`src/rtl/poly_solver_rr_arbiter.sv`:
```
// Round-robin arbiter sharing one polynomial solver among N requesters.
// Grants one requester, starts the solver, waits for done or timeout, acks.
module poly_solver_rr_arbiter #(
    parameter int N              = 4,
    parameter int IN_W           = 2,
    parameter int OUT_W          = 20,
    parameter int TIMEOUT_CYCLES = 1024
) (
    input  logic              clk,
    input  logic              reset_n,
    input  logic [N-1:0]      req,
    input  logic [N*IN_W-1:0] req_x,
    output logic              solver_start,
    output logic [IN_W-1:0]   solver_in,
    input  logic              solver_done,
    input  logic [OUT_W-1:0]  solver_out,
    output logic [N-1:0]      gnt,
    output logic [N-1:0]      ack,
    output logic [OUT_W-1:0]  result,
    output logic              resp_err,
    output logic              busy
);
    localparam int PW = $clog2(N);
    localparam int IW = PW + 1;
    localparam int CW = $clog2(TIMEOUT_CYCLES);
    localparam logic [CW-1:0] CNT_LAST = CW'(TIMEOUT_CYCLES - 1);
    localparam logic [N-1:0] ONE = {{(N-1){1'b0}}, 1'b1};

    typedef enum logic [1:0] {IDLE, START, WAIT, RESP} state_t;

    state_t            state_q, state_d;
    logic [PW-1:0]     rr_ptr_q, rr_ptr_d;
    logic [PW-1:0]     win_q, win_d;
    logic [N-1:0]      gnt_q, gnt_d;
    logic [IN_W-1:0]   in_q, in_d;
    logic [OUT_W-1:0]  res_q, res_d;
    logic              err_q, err_d;
    logic [CW-1:0]     cnt_q, cnt_d;

    logic              found;
    logic [PW-1:0]     win_c;
    logic [IW-1:0]     idx;

    // First requester at or after rr_ptr, wrapping modulo N.
    always_comb begin
        found = 1'b0;
        win_c = '0;
        idx   = '0;
        for (int i = 0; i < N; i++) begin
            idx = {1'b0, rr_ptr_q} + IW'(i);
            if (idx >= IW'(N))
                idx = idx - IW'(N);
            if (!found && req[idx[PW-1:0]]) begin
                found = 1'b1;
                win_c = idx[PW-1:0];
            end
        end
    end

    always_comb begin
        state_d  = state_q;
        rr_ptr_d = rr_ptr_q;
        win_d    = win_q;
        gnt_d    = gnt_q;
        in_d     = in_q;
        res_d    = res_q;
        err_d    = err_q;
        cnt_d    = cnt_q;
        unique case (state_q)
            IDLE: begin
                if (found) begin
                    win_d   = win_c;
                    gnt_d   = ONE << win_c;
                    in_d    = req_x[win_c*IN_W +: IN_W];
                    state_d = START;
                end
            end
            START: begin
                cnt_d   = '0;
                state_d = WAIT;
            end
            WAIT: begin
                cnt_d = cnt_q + 1'b1;
                if (solver_done) begin
                    res_d   = solver_out;
                    err_d   = 1'b0;
                    state_d = RESP;
                end else if (cnt_q == CNT_LAST) begin
                    res_d   = '1;
                    err_d   = 1'b1;
                    state_d = RESP;
                end
            end
            RESP: begin
                rr_ptr_d = (win_q == PW'(N - 1)) ? '0 : win_q + 1'b1;
                gnt_d    = '0;
                err_d    = 1'b0;
                state_d  = IDLE;
            end
            default: state_d = IDLE;
        endcase
    end

    always_ff @(posedge clk or negedge reset_n) begin
        if (!reset_n) begin
            state_q  <= IDLE;
            rr_ptr_q <= '0;
            win_q    <= '0;
            gnt_q    <= '0;
            in_q     <= '0;
            res_q    <= '0;
            err_q    <= 1'b0;
            cnt_q    <= '0;
        end else begin
            state_q  <= state_d;
            rr_ptr_q <= rr_ptr_d;
            win_q    <= win_d;
            gnt_q    <= gnt_d;
            in_q     <= in_d;
            res_q    <= res_d;
            err_q    <= err_d;
            cnt_q    <= cnt_d;
        end
    end

    assign solver_start = (state_q == START);
    assign solver_in    = in_q;
    assign gnt          = gnt_q;
    assign ack          = (state_q == RESP) ? gnt_q : '0;
    assign result       = res_q;
    assign resp_err     = err_q;
    assign busy         = (state_q != IDLE);

endmodule
```
`config.mk`:
```
export PLATFORM = asap7
export DESIGN_NAME = poly_solver_rr_arbiter
export DESIGN_NICKNAME = d
export VERILOG_FILES = /design/src/rtl/poly_solver_rr_arbiter.sv
export SDC_FILE = /design/constraint.sdc
export NUM_CORES = 1
export LEC_CHECK = 0
export BUFFER_PORTS_ARGS = -buffer_cell BUFx2_ASAP7_75t_R
export CAP_MARGIN = 40
export CORE_MARGIN = 1
export CORE_UTILIZATION = 58
export CORNER = WC
export DETAILED_ROUTE_END_ITERATION = 10
export PLACE_DENSITY = 0.87
export REMOVE_ABC_BUFFERS = 1
export SETUP_SLACK_MARGIN = 10.0
export SLEW_MARGIN = 40
export SYNTH_ARGS = -nofsm -noshare
export SYNTH_HDL_FRONTEND = slang
export SYNTH_SLANG_ARGS = --single-unit
```
`constraint.sdc`:
```
# times in ps, capacitances in fF
create_clock -name clk -period 957 [get_ports clk]
set_input_delay 191.4 -clock clk [delete_from_list [all_inputs] [get_ports clk]]
set_output_delay 191.4 -clock clk [all_outputs]
set_load 2 [all_outputs]
```
Word level (Yosys, flattened, before mapping)

Index checks and enable logic that the tools add are counted.

$add $sub $neg: 9
Order comparisons: 8
Equal/unequal tests: 7
Shift-type cells: 2
Muxes and demuxes: 34
Reduce and logical (&&, ||, !) cells: 17

Operators by type and width:

| cell                  | count |
|---|---|
| $mux 20               | 2 |
| $mux 2                | 12 |
| $pmux 10 s2           | 1 |
| $lt 2x3->1 const B    | 4 |
| $add 10x1->10 const B | 1 |
| $eq 10x10->1 const B  | 1 |
| $mux 1                | 10 |
| $reduce_and 2->1      | 5 |
| $reduce_bool 2->1     | 5 |
| $ge 3x3->1 const B    | 3 |
| $bmux 1 s2            | 4 |
| $mux 4                | 2 |
| $pmux 2 s4            | 1 |
| $pmux 4 s2            | 1 |
| $shiftx 8x4->2        | 1 |
| $sub 2x1->2 const B   | 4 |
| $add 2x2->3 const B   | 2 |
| $eq 2x2->1 const B    | 3 |
| $shl 1x2->4 const A   | 1 |
| $add 2x1->3 const B   | 1 |
| $ge 2x3->1 const B    | 1 |
| $logic_and 1x1->1     | 3 |
| $logic_not 1->1       | 3 |
| $ne 3x3->1 const B    | 1 |
| 5 further kinds       | 5 |

Bits in registers: 43
Bits of input ports: 35
Output and inout bits: 33
Logic and storage cells: 85

Depth between registers and ports, before layout

Gate-level depths: netlist of the first run.

Word-level depth: 17
Depth in mapped cells: 7
Gate-level depth less buffers: 6

Least setup slack after synthesis of the first run

Ideal clock, no wire load.

Path kind: register to output
Start point: reg state_q[0]
End point: out ack[0]
Arrival time: 271.2 ps
Required time: 765.6 ps
Setup slack: 494.4 ps
Cell stages (with the launch flop): 5
Buffers on the path: 2
Cells stage by stage: DFFASRHQNx1 -> BUFx2 -> OR2x2 -> BUFx2 -> NOR2x1

Word-level cells in the longest chain between the ends: 2

RTL lines:

| what                   | line | RTL |
|---|---|---|
| from (decl)            | 31   | `state_t state_q, state_d;` |
| from (signal assigned) | 115  | `state_q <= state_d;` |
| $eq 2x2->1             | 129  | `assign ack = (state_q == RESP) ? gnt_q : '0;` |
| $mux 4                 | 129  |  |
| to (decl)              | 18   | `output logic [N-1:0] ack,` |

Every way passes these cells.

Worst setup path after layout of the first run

Start point: reg state_q[0]
End point: out solver_start

Word-level cells in the longest chain between the ends: 1

RTL lines:

| what       | line | RTL |
|---|---|---|
| $eq 2x1->1 | 126  | `assign solver_start = (state_q == START);` |
| to (decl)  | 13   | `output logic solver_start,` |

Every way passes these cells.

==> results of run 1 <==
registers in the layout, indices dropped and copies added, names as in the netlist:
name / count
state_q: 2
cnt_q: 10
win_q: 2
rr_ptr_q: 2
solver_in: 2
result: 20
gnt: 4
resp_err: 1
synthesized netlist by cell type, types with 5 or more instances:
cell type     n  area share, %
OR4x1         5            1.6
AND3x1        9            2.4
AO21x1       14            3.8
BUFx2        11            2.5
NOR2x1       10            2.7
AOI21x1       5            1.8
OR3x1         5            1.3
AO32x1        7            2.5
OA211x2       5            1.8
AOI22x1      20            9.0
INVx1        69            9.3
AND2x2        7            1.9
NAND2x1       8            2.2
DFFASRHQNx1  43             50
through the flow:
step	total power, mW	util [%]	instances
3_3_place_gp	0.163	73.5	390
6_report	0.188	76.0	402
2_1_floorplan	0.140	-	267
3_5_place_dp	0.166	74.1	392
5_1_grt	0.196	76.0	402
4_1_cts	0.188	75.4	400
final cells by class:
class / instances / area share, %
Clock buffer: 6 / 1.38
Timing Repair Buffer: 73 / 13.6
Tap cell: 54 / 3.81
Clock inverter: 2 / 0.424
Inverter: 69 / 7.31
Sequential cell: 43 / 39.5
Tie cell: 43 / 4.56
Multi-Input combinational cell: 112 / 29.4
worst register-to-register path: stages, from the launching register on:
cell	delay, ps
DFFASRHQNx1	140
OR4x1	75
OR3x1	62
OR2x2	42
AO21x2	62
BUFx6f	53
BUFx6f	37
AOI22x1	25
layer usage:
layer | wire (um) | part of all wire, % | vias to the layer above
M1 | - | - | 940
M2 | 201 | 32 | 1311
M3 | 311 | 50 | 150
M4 | 66 | 11 | 44
M5 | 43 | 6.9 | 0
M6 | 0 | 0 | 0
M7 | 0 | 0 | -
cell families after synthesis:
logic type | share of synthesized area [%]
buf+inv | 12.5
simple gates | 13.7
xor+xnor | 0.986
other cells | 0.134
flops | 50.1
compound gates | 22.6
power breakdown:
part	internal, mW	switching, mW
clock	0.00863	0.0140
combinational	0.0405	0.0455
sequential	0.0621	0.0167
final timing paths:
check / depth (start not counted) / to / slack (ps) / from
setup / recovery: 4 / solver_start / 328 / state_q[0]
hold / removal: 1 / result[4] / 81 / result[4]
setup reg to reg: 7 / result[10] / 430 / cnt_q[0]
hold reg to reg: 1 / result[4] / 81 / result[4]
max in group asynchronous: 4 / gnt[0] / 639 / reset_n
min in group asynchronous: 1 / result[6] / 110 / reset_n
==> metrics.md, run 1 <==
| Metric | Value |
|---|---|
| Fin. max-slew vios | 0 |
| Leak pwr | 370 nW |
| H-tree levels | 2 |
| FF/Latch Area | 16.3 um2 |
| Die width | 9.49 um |
| Global route hottest layer | M2 |
| Setup slack after layout | 328 ps |
| Placed Area | 40.2 um2 |
| Nets | 382 |
| Total core area | 54.3 um2 |
| Worst-case clock buffer depth | 2 |
| Final Cell Area | 41.3 um2 |
| Commonest non-fill, non-tap cell in the layout | BUFx2 |
| Post-Synthesis Cells | 238 |
| Routed Wire Length | 624 um |
| Commonest non-fill, non-tap cells in the layout | BUFx2 (74), INVx1 (69), DFFASRHQNx1 (43), TIEHIx1 (43), AOI22x1 (20) |
| Flops & latches, synth | 43 |
| Multi-input logic area | 12.1 um2 |
| Largest delay share family, worst path | flip-flops |
| Peak VDD IR | 0.00104 V |
| Clock sinks | 43 |
| Post-DP HPWL | 480 um |
| ANT nets after route | 0 |
| RSZ-0062 raised after global routing | false |
| Result of the run | complete, no violations |
| Root Buffer | BUFx2 |
| Critical Path Start Type | flip-flop |
| DRC | 0 |
| Clock latency at the later pin of the worst-skew pair | 84 ps |
| Cell Area, Synth | 32.5 um2 |
| Total CTS buffers | 5 |
| Period utilization | 65.7% |
| # IOs | 68 |
| CP Class | flip-flop to output port |
| Mean Syn Cell Area | 0.137 um2 |
| Crit Path Max Fanout | 12 |
| Clock slew at reported path FFs | 66 ps |
| # Post-CTS Setup Buffers | 0 |
| Critical Path RT | 766 ps |
| Arr. time, crit path | 438 ps |
| TritonCTS clock tree | done |
| Worst hold margin | 80.8 ps |
| Worst hold path class | flip-flop to flip-flop |
| Crit path cell chain | INVx1 > NAND2x1 > INVx1 > BUFx2 |
| CP bufs+invs | 3 |
| Relative slew slack | 48.2% |
| GR M3 Demand/Resource | 17.5% |
| Routed length per instance | 1.55 um |
| Register area share after synthesis | 50.1% |
| Total GRT Usage | 8.63% |
| Vias | 2445 |
| PortBufs | 67 |
| Grt M4 use | 3.35% |
| M2 Use GR | 17.7% |
| Hold-fix buffers, CTS | 0 |
| Slowest CP cell | DFFASRHQNx1 |
| Async SR Flop Fraction | 100% |
| Top FF cell, synth | DFFASRHQNx1 |
| Pre-CTS WS | 429 ps |
| Largest net degree at the start of global routing | 27 |
| Quantity of gates resized following cts | 0 |
| Distinct cells, synth | 26 |
| Gpl congestion | 0.556 |
| Pre-Repair DR Iteration Count | 3 |
| Fraction of layout cells with a size suffix above 1 | 29.9% |
| Starting Density | 59.9% |
| TNS Setup | 0 ps |
| Synthesis-to-finish area growth | 26.9% |
| Filler cell count | 315 |
| Vias/cell | 6.08 |
| Max Clk Rate | 1590 MHz |
| Worst-Margin Slew | 166 ps |
| Max cap viols | 0 |
| Worst Clk Skew | 9.51 ps |
| Max incr delay on CP | 160 ps |
| Tmin final | 629 ps |
| Most used cell, CP | INVx1 |
| Final hold vios | 0 |
| Row count | 27 |
| Final Setup Violations | 0 |
| GRT Residual Overflow | 0 |
| CP Capture Type | output port |
| Vias in the first global route | 2326 |
| First-pass GRT wire length | 1000 um |
| Initial drt markers | 31 |
| PwrDens | 4550 nW/um2 |
| Die height | 9.49 um |
| Ant. Diodes | 0 |
| Die area | 90.0 um2 |
| Synth warn | 1 |
Note: power is estimated with default switching activity, not from simulation.
==> inputs of run 2 (changes only) <==
--- a/config.mk
+++ b/config.mk
@@ -8,10 +8,10 @@
 export BUFFER_PORTS_ARGS = -buffer_cell BUFx2_ASAP7_75t_R
 export CAP_MARGIN = 40
 export CORE_MARGIN = 1
-export CORE_UTILIZATION = 58
+export CORE_UTILIZATION = 53
 export CORNER = WC
 export DETAILED_ROUTE_END_ITERATION = 10
-export PLACE_DENSITY = 0.87
+export PLACE_DENSITY = 0.81
 export REMOVE_ABC_BUFFERS = 1
 export SETUP_SLACK_MARGIN = 10.0
 export SLEW_MARGIN = 40
==> constraint.sdc (replaced) <==
# times in ps, capacitances in fF
create_clock -name clk -period 581 [get_ports clk]
set_input_delay 116.2 -clock clk [delete_from_list [all_inputs] [get_ports clk]]
set_output_delay 116.2 -clock clk [all_outputs]
set_load 2 [all_outputs]
==> metrics.md, run 2 (synthesis gave the netlist of run 1 again) <==
| Metric | Value |
|---|---|
| Gpl congestion | 0.526 (-5.4%) |
| CP Class | flip-flop to output port |
| RSZ-0062 raised after global routing | false |
| Clock sinks | 43 (unchanged) |
| Clock share of power | 10.3% (-1.8 points) |
| GRT Residual Overflow | 0 (unchanged) |
| Max incr delay on CP | 102 ps (-58 ps) |
| Clock slew at reported path FFs | 61 ps (-4 ps) |
| Die height | 9.83 um (+3.6%) |
| # Post-CTS Setup Buffers | 0 (unchanged) |
| Arr. time, crit path | 385 ps (-52 ps) |
| TritonCTS clock tree | done |
| Leak pwr | 363 nW (-2.0%) |
| Clock latency at the later pin of the worst-skew pair | 82 ps (-2 ps) |
| Total design power | 305 uW (+62%) |
| Non-Filler Instances | 404 (+0.50%) |
| Root Buffer | BUFx2 |
| Synthesis-to-finish area growth | 26.2% |
| Worst-case clock buffer depth | 2 (unchanged) |
| Worst-Margin Slew | 160 ps (-5.89 ps) |
| CP Capture Type | output port |
| Hold-fix buffers, CTS | 0 (unchanged) |
| # IOs | 68 (unchanged) |
| Nets | 382 (unchanged) |
| Worst Clk Skew | 9.23 ps (-0.274 ps) |
| Critical R2R Launch | cnt_q[0] |
| DRC | 0 (unchanged) |
| Fin. max-slew vios | 0 (unchanged) |
| Tmin final | 502 ps |
| Die area | 96.7 um2 (+7.4%) |
| Peak VDD IR | 0.00176 V (+69%) |
| Quantity of gates resized following cts | 0 (unchanged) |
| Sw Ratio | 41.1% (+0.48 points) |
| Gate power share | 48.8% (+2.9 points) |
| Commonest non-fill, non-tap cells in the layout | BUFx2 (76), INVx1 (69), DFFASRHQNx1 (43), TIEHIx1 (43), AOI22x1 (20) |
| Most used cell, CP | BUFx2 |
| Worst hold path class | input port to async pin |
| Largest net degree at the start of global routing | 35 (+30%) |
| Max Clk Rate | 1990 MHz |
| Critical Path RT | 465 ps (-301 ps) |
| H-tree levels | 2 (unchanged) |
| Crit Path Max Fanout | 12 (unchanged) |
| Worst r2r dst | result[12] |
| Largest register FFs | 20 (unchanged) |
| Max cap viols | 0 (unchanged) |
| Cell Count Post-Placement | 396 (+1.0%) |
| Total core area | 58.8 um2 (+8.2%) |
| Post-DP HPWL | 498 um (+3.6%) |
| Worst R2R Path Depth | 6 (-1) |
| Vias/cell | 6.06 (-0.37%) |
| Vias | 2448 (+0.12%) |
| Int Pwr | 179 uW (+61%) |
| Crit path cell chain | BUFx2 > OR2x2 > NOR2x1 > BUFx2 |
| TNS Setup | 0 ps (unchanged) |
| Commonest non-fill, non-tap cell in the layout | BUFx2 |
| Pre-Repair DR Iteration Count | 4 (+1) |
| Initial drt markers | 79 (+150%) |
| Sw Pwr | 125 uW (+64%) |
| Final Setup Violations | 0 (unchanged) |
| Fraction of layout cells with a size suffix above 1 | 29.9% (unchanged) |
| Routed length per instance | 1.56 um (+0.62%) |
| Total CTS buffers | 5 (unchanged) |
| Starting Density | 55.3% (-4.5 points) |
| Slowest CP cell | DFFASRHQNx1 |
| Period utilization | 86.3% |
| Result of the run | complete, no violations |
| ANT nets after route | 0 (unchanged) |
| Critical Path Start Type | flip-flop |
| Vias in the first global route | 2288 (-1.6%) |
| Relative slew slack | 50.0% (+1.8 points) |
| Routed Wire Length | 631 um (+1.1%) |
| Filler cell count | 342 (+8.6%) |
| Final hold vios | 0 (unchanged) |
| Ant. Diodes | 0 (unchanged) |
| Total GRT Usage | 8.17% (-0.46 points) |
| First-pass GRT wire length | 1020 um (+2.1%) |
| Row count | 28 (+3.7%) |
| Die width | 9.83 um (+3.6%) |
| PwrDens | 7420 nW/um2 (+63%) |
| PortBufs | 67 (unchanged) |
| R2R Setup Slk | 103 ps (-327 ps) |
| Reg power frac | 40.8% (-1.2 points) |
## run 2: worst max path at each step
stage	from	endpoint
2_1_floorplan	state_q[1]	result[0]
3_3_place_gp	cnt_q[0]	result[7]
3_5_place_dp	cnt_q[0]	result[19]
4_1_cts	state_q[0]	ack[3]
5_1_grt	state_q[0]	ack[3]
6_report	state_q[0]	ack[3]
## run 2: area by class of cell
type / instances / area (um2) / area share [%]
Sequential cell: 43 / 16.3 / 39.7
Multi-Input combinational cell: 112 / 12.1 / 29.6
Inverter: 69 / 3.02 / 7.35
Tie cell: 43 / 1.88 / 4.58
Tap cell: 56 / 1.63 / 3.98
Clock inverter: 2 / 0.146 / 0.355
Timing Repair Buffer: 73 / 5.48 / 13.4
Clock buffer: 6 / 0.437 / 1.07
## run 2: routing by layer
layer	track usage (%)	wire, um	vias to the layer above	part of all wire, %
M2	17.2	216	1291	34
M1	-	-	940	-
M5	3.21	39	0	6.2
M7	0	0	-	0
M6	0	0	0	0
M4	2.95	60	49	9.5
M3	16.7	315	168	50
## run 2: metrics by stage
stage	utilization, %	worst slack, ps	area, um2	hold WS [ps]
finish	69.8	79.3	41.0	43.5
global route	69.8	58.0	41.0	42.3
CTS	69.8	77.4	41.0	46.4
detailed placement	68.8	113	40.5	83.8
global placement	68.3	107	40.2	83.2
floorplan	-	61.8	33.3	80.3
## run 2: power by group through the flow
stage          logic (mW)  clock network (mW)  registers, mW
2_1_floorplan       0.102                   0          0.128
3_3_place_gp        0.144                   0          0.126
3_5_place_dp        0.149                   0          0.127
4_1_cts             0.149              0.0319          0.124
5_1_grt             0.157              0.0339          0.127
6_report            0.149              0.0314          0.124
## run 2: critical path, delay by kind of cell (launching register included)
kind          cells  cell delay, ps
buf+inv           2              98
flops             1             102
simple gates      2             102
==> inputs of run 3 (changes only) <==
--- a/config.mk
+++ b/config.mk
@@ -11,7 +11,7 @@
 export CORE_UTILIZATION = 53
 export CORNER = WC
 export DETAILED_ROUTE_END_ITERATION = 10
-export PLACE_DENSITY = 0.81
+export PLACE_DENSITY = 0.82
 export REMOVE_ABC_BUFFERS = 1
 export SETUP_SLACK_MARGIN = 10.0
 export SLEW_MARGIN = 40
==> metrics.md, run 3 (synthesis gave the netlist of run 1 again) <==
| Metric | Value |
|---|---|
| Max cap viols | 0 (unchanged) |
| TNS Setup | 0 ps (unchanged) |
| Layout Utilization | 69.9% (about the same) |
| GRT Residual Overflow | 0 (unchanged) |
| Largest net degree at the start of global routing | 34 (-2.9%) |
| Vias | 2453 (+0.20%) |
| Clock latency at the later pin of the worst-skew pair | 80 ps (about the same) |
| Critical Path Start Type | flip-flop |
| # IOs | 68 (unchanged) |
| Clock share of power | 10.3% (about the same) |
| Crit Path Max Fanout | 8 (-4) |
| Commonest non-fill, non-tap cells in the layout | BUFx2 (74), INVx1 (69), DFFASRHQNx1 (43), TIEHIx1 (43), AOI22x1 (20) |
| Root Buffer | BUFx2 |
| Fraction of layout cells with a size suffix above 1 | 29.9% (unchanged) |
| Die width | 9.83 um (unchanged) |
| Sw Pwr | 125 uW (+0.24%) |
| Clock slew at reported path FFs | 61 ps (about the same) |
| Final Cell Area | 41.1 um2 (about the same) |
| Gpl congestion | 0.533 (+1.3%) |
| R2R Setup Slk | 65 ps (-38 ps) |
| Total CTS buffers | 5 (unchanged) |
| Non-Filler Instances | 404 (unchanged) |
| Cell Count Post-Placement | 396 (unchanged) |
| CP Class | flip-flop to flip-flop |
| Pre-Repair DR Iteration Count | 3 (-1) |
| Total core area | 58.8 um2 (unchanged) |
| Nets | 382 (unchanged) |
| Worst r2r dst | result[4] |
| H-tree levels | 2 (unchanged) |
| ANT nets after route | 0 (unchanged) |
| Worst setup path startpoint | cnt_q[0] |
| Total GRT Usage | 8.20% (+0.031 points) |
| Worst-case clock buffer depth | 2 (unchanged) |
| Die height | 9.83 um (unchanged) |
| Leak pwr | 364 nW (+0.37%) |
| Starting Density | 55.3% (unchanged) |
| Setup crit end | result[4] |
| # Post-CTS Setup Buffers | 0 (unchanged) |
| Routed length per instance | 1.55 um (-0.48%) |
| Sw Ratio | 41.2% (+0.12 points) |
| CP Capture Type | flip-flop |
| PortBufs | 67 (unchanged) |
| Initial drt markers | 68 (-14%) |
| Relative slew slack | 51.9% (+1.9 points) |
| Vias in the first global route | 2311 (+1.0%) |
| Worst hold path class | input port to async pin |
| Gate power share | 48.7% (about the same) |
| Synthesis-to-finish area growth | 26.3% (about the same) |
| Critical Path RT | 633 ps (+168 ps) |
| TritonCTS clock tree | done |
| Ant. Diodes | 0 (unchanged) |
| Post-DP HPWL | 501 um (+0.66%) |
| Worst hold margin | 44.9 ps (+1.47 ps) |
| Final hold vios | 0 (unchanged) |
| Routed Wire Length | 628 um (-0.48%) |
| Vias/cell | 6.07 (+0.20%) |
| Result of the run | complete, no violations |
| Int Pwr | 179 uW (-0.27%) |
| DRC | 0 (unchanged) |
| Fin. max-slew vios | 0 (unchanged) |
| Placed Area | 40.5 um2 (about the same) |
| Peak VDD IR | 0.00164 V (-7.2%) |
| Quantity of gates resized following cts | 0 (unchanged) |
| Commonest non-fill, non-tap cell in the layout | BUFx2 |
| Row count | 28 (unchanged) |
| Reg power frac | 41.0% (+0.2 points) |
| Period utilization | 88.7% (+2.4 points) |
| Clock sinks | 43 (unchanged) |
| Max Clk Rate | 1940 MHz (-2.7%) |
| Worst R2R Path Depth | 7 (+1) |
| Largest register FFs | 20 (unchanged) |
| PwrDens | 7410 nW/um2 (-0.13%) |
| Critical R2R Launch | cnt_q[0] |
| Final Setup Violations | 0 (unchanged) |
| Worst-Margin Slew | 154 ps (-6.04 ps) |
| First-pass GRT wire length | 1030 um (+1.1%) |
| Hold-fix buffers, CTS | 0 (unchanged) |
| Worst Clk Skew | 8.77 ps (-0.460 ps) |
| Die area | 96.7 um2 (unchanged) |
| Tmin final | 516 ps (+13.9 ps) |
| RSZ-0062 raised after global routing | false |
| Arr. time, crit path | 567 ps (+182 ps) |
[run 3: cell types whose count changed in the layout (fill, tap and decap cells not counted)]
cell   change
BUFx2      -2
BUFx3      +1
INVx4      +1
[run 3: worst min path at each step]
| stage | startpoint | endpoint | slack, ps | cells past startpoint |
|---|---|---|---|---|
| 6_report | reset_n | rr_ptr_q[1] | 45 | 1 |
| 2_1_floorplan | result[0] | result[0] | 80 | 1 |
| 3_5_place_dp | result[18] | result[18] | 84 | 1 |
| 3_3_place_gp | result[17] | result[17] | 84 | 1 |
| 5_1_grt | reset_n | rr_ptr_q[1] | 42 | 1 |
| 4_1_cts | reset_n | result[12] | 45 | 1 |
[run 3: stage by stage]
step           total power, mW  worst slack (ps)
6_report                 0.304              65.4
5_1_grt                  0.317              51.6
4_1_cts                  0.306              63.8
3_5_place_dp             0.276              71.9
3_3_place_gp             0.271               105
2_1_floorplan            0.230              61.8
[run 3: worst max-delay path: stages (launching register included)]
cell and delay (ps):
DFFASRHQNx1 137, OR4x1 73, OR3x1 62, OR2x2 43
AO21x2 62, BUFx6f 48, BUFx6f 37, AOI22x1 23
[run 3: cell type report]
class	instances	area (um2)
Multi-Input combinational cell	112	12.1
Clock buffer	5	0.365
Tap cell	56	1.63
Tie cell	43	1.88
Timing Repair Buffer	73	5.50
Fill cell	331	17.7
Sequential cell	43	16.3
Inverter	69	3.02
Clock inverter	3	0.233
[run 3: power by group through the flow]
| stage | Sequential [mW] | Combinational, mW | Clock, mW |
|---|---|---|---|
| final | 0.125 | 0.148 | 0.0314 |
| after global routing | 0.127 | 0.157 | 0.0340 |
| after CTS | 0.125 | 0.149 | 0.0320 |
| after detailed placement | 0.127 | 0.149 | 0 |
| after global placement | 0.126 | 0.145 | 0 |
| after floorplan | 0.128 | 0.102 | 0 |
[run 3: routing by layer]
layer,vias up,global-route usage [%],wire (um)
M4,40,2.79,62
M1,940,-,-
M7,-,0,0
M2,1306,17.1,210
M3,167,17.0,317
M6,0,0,0
M5,0,3.21,38
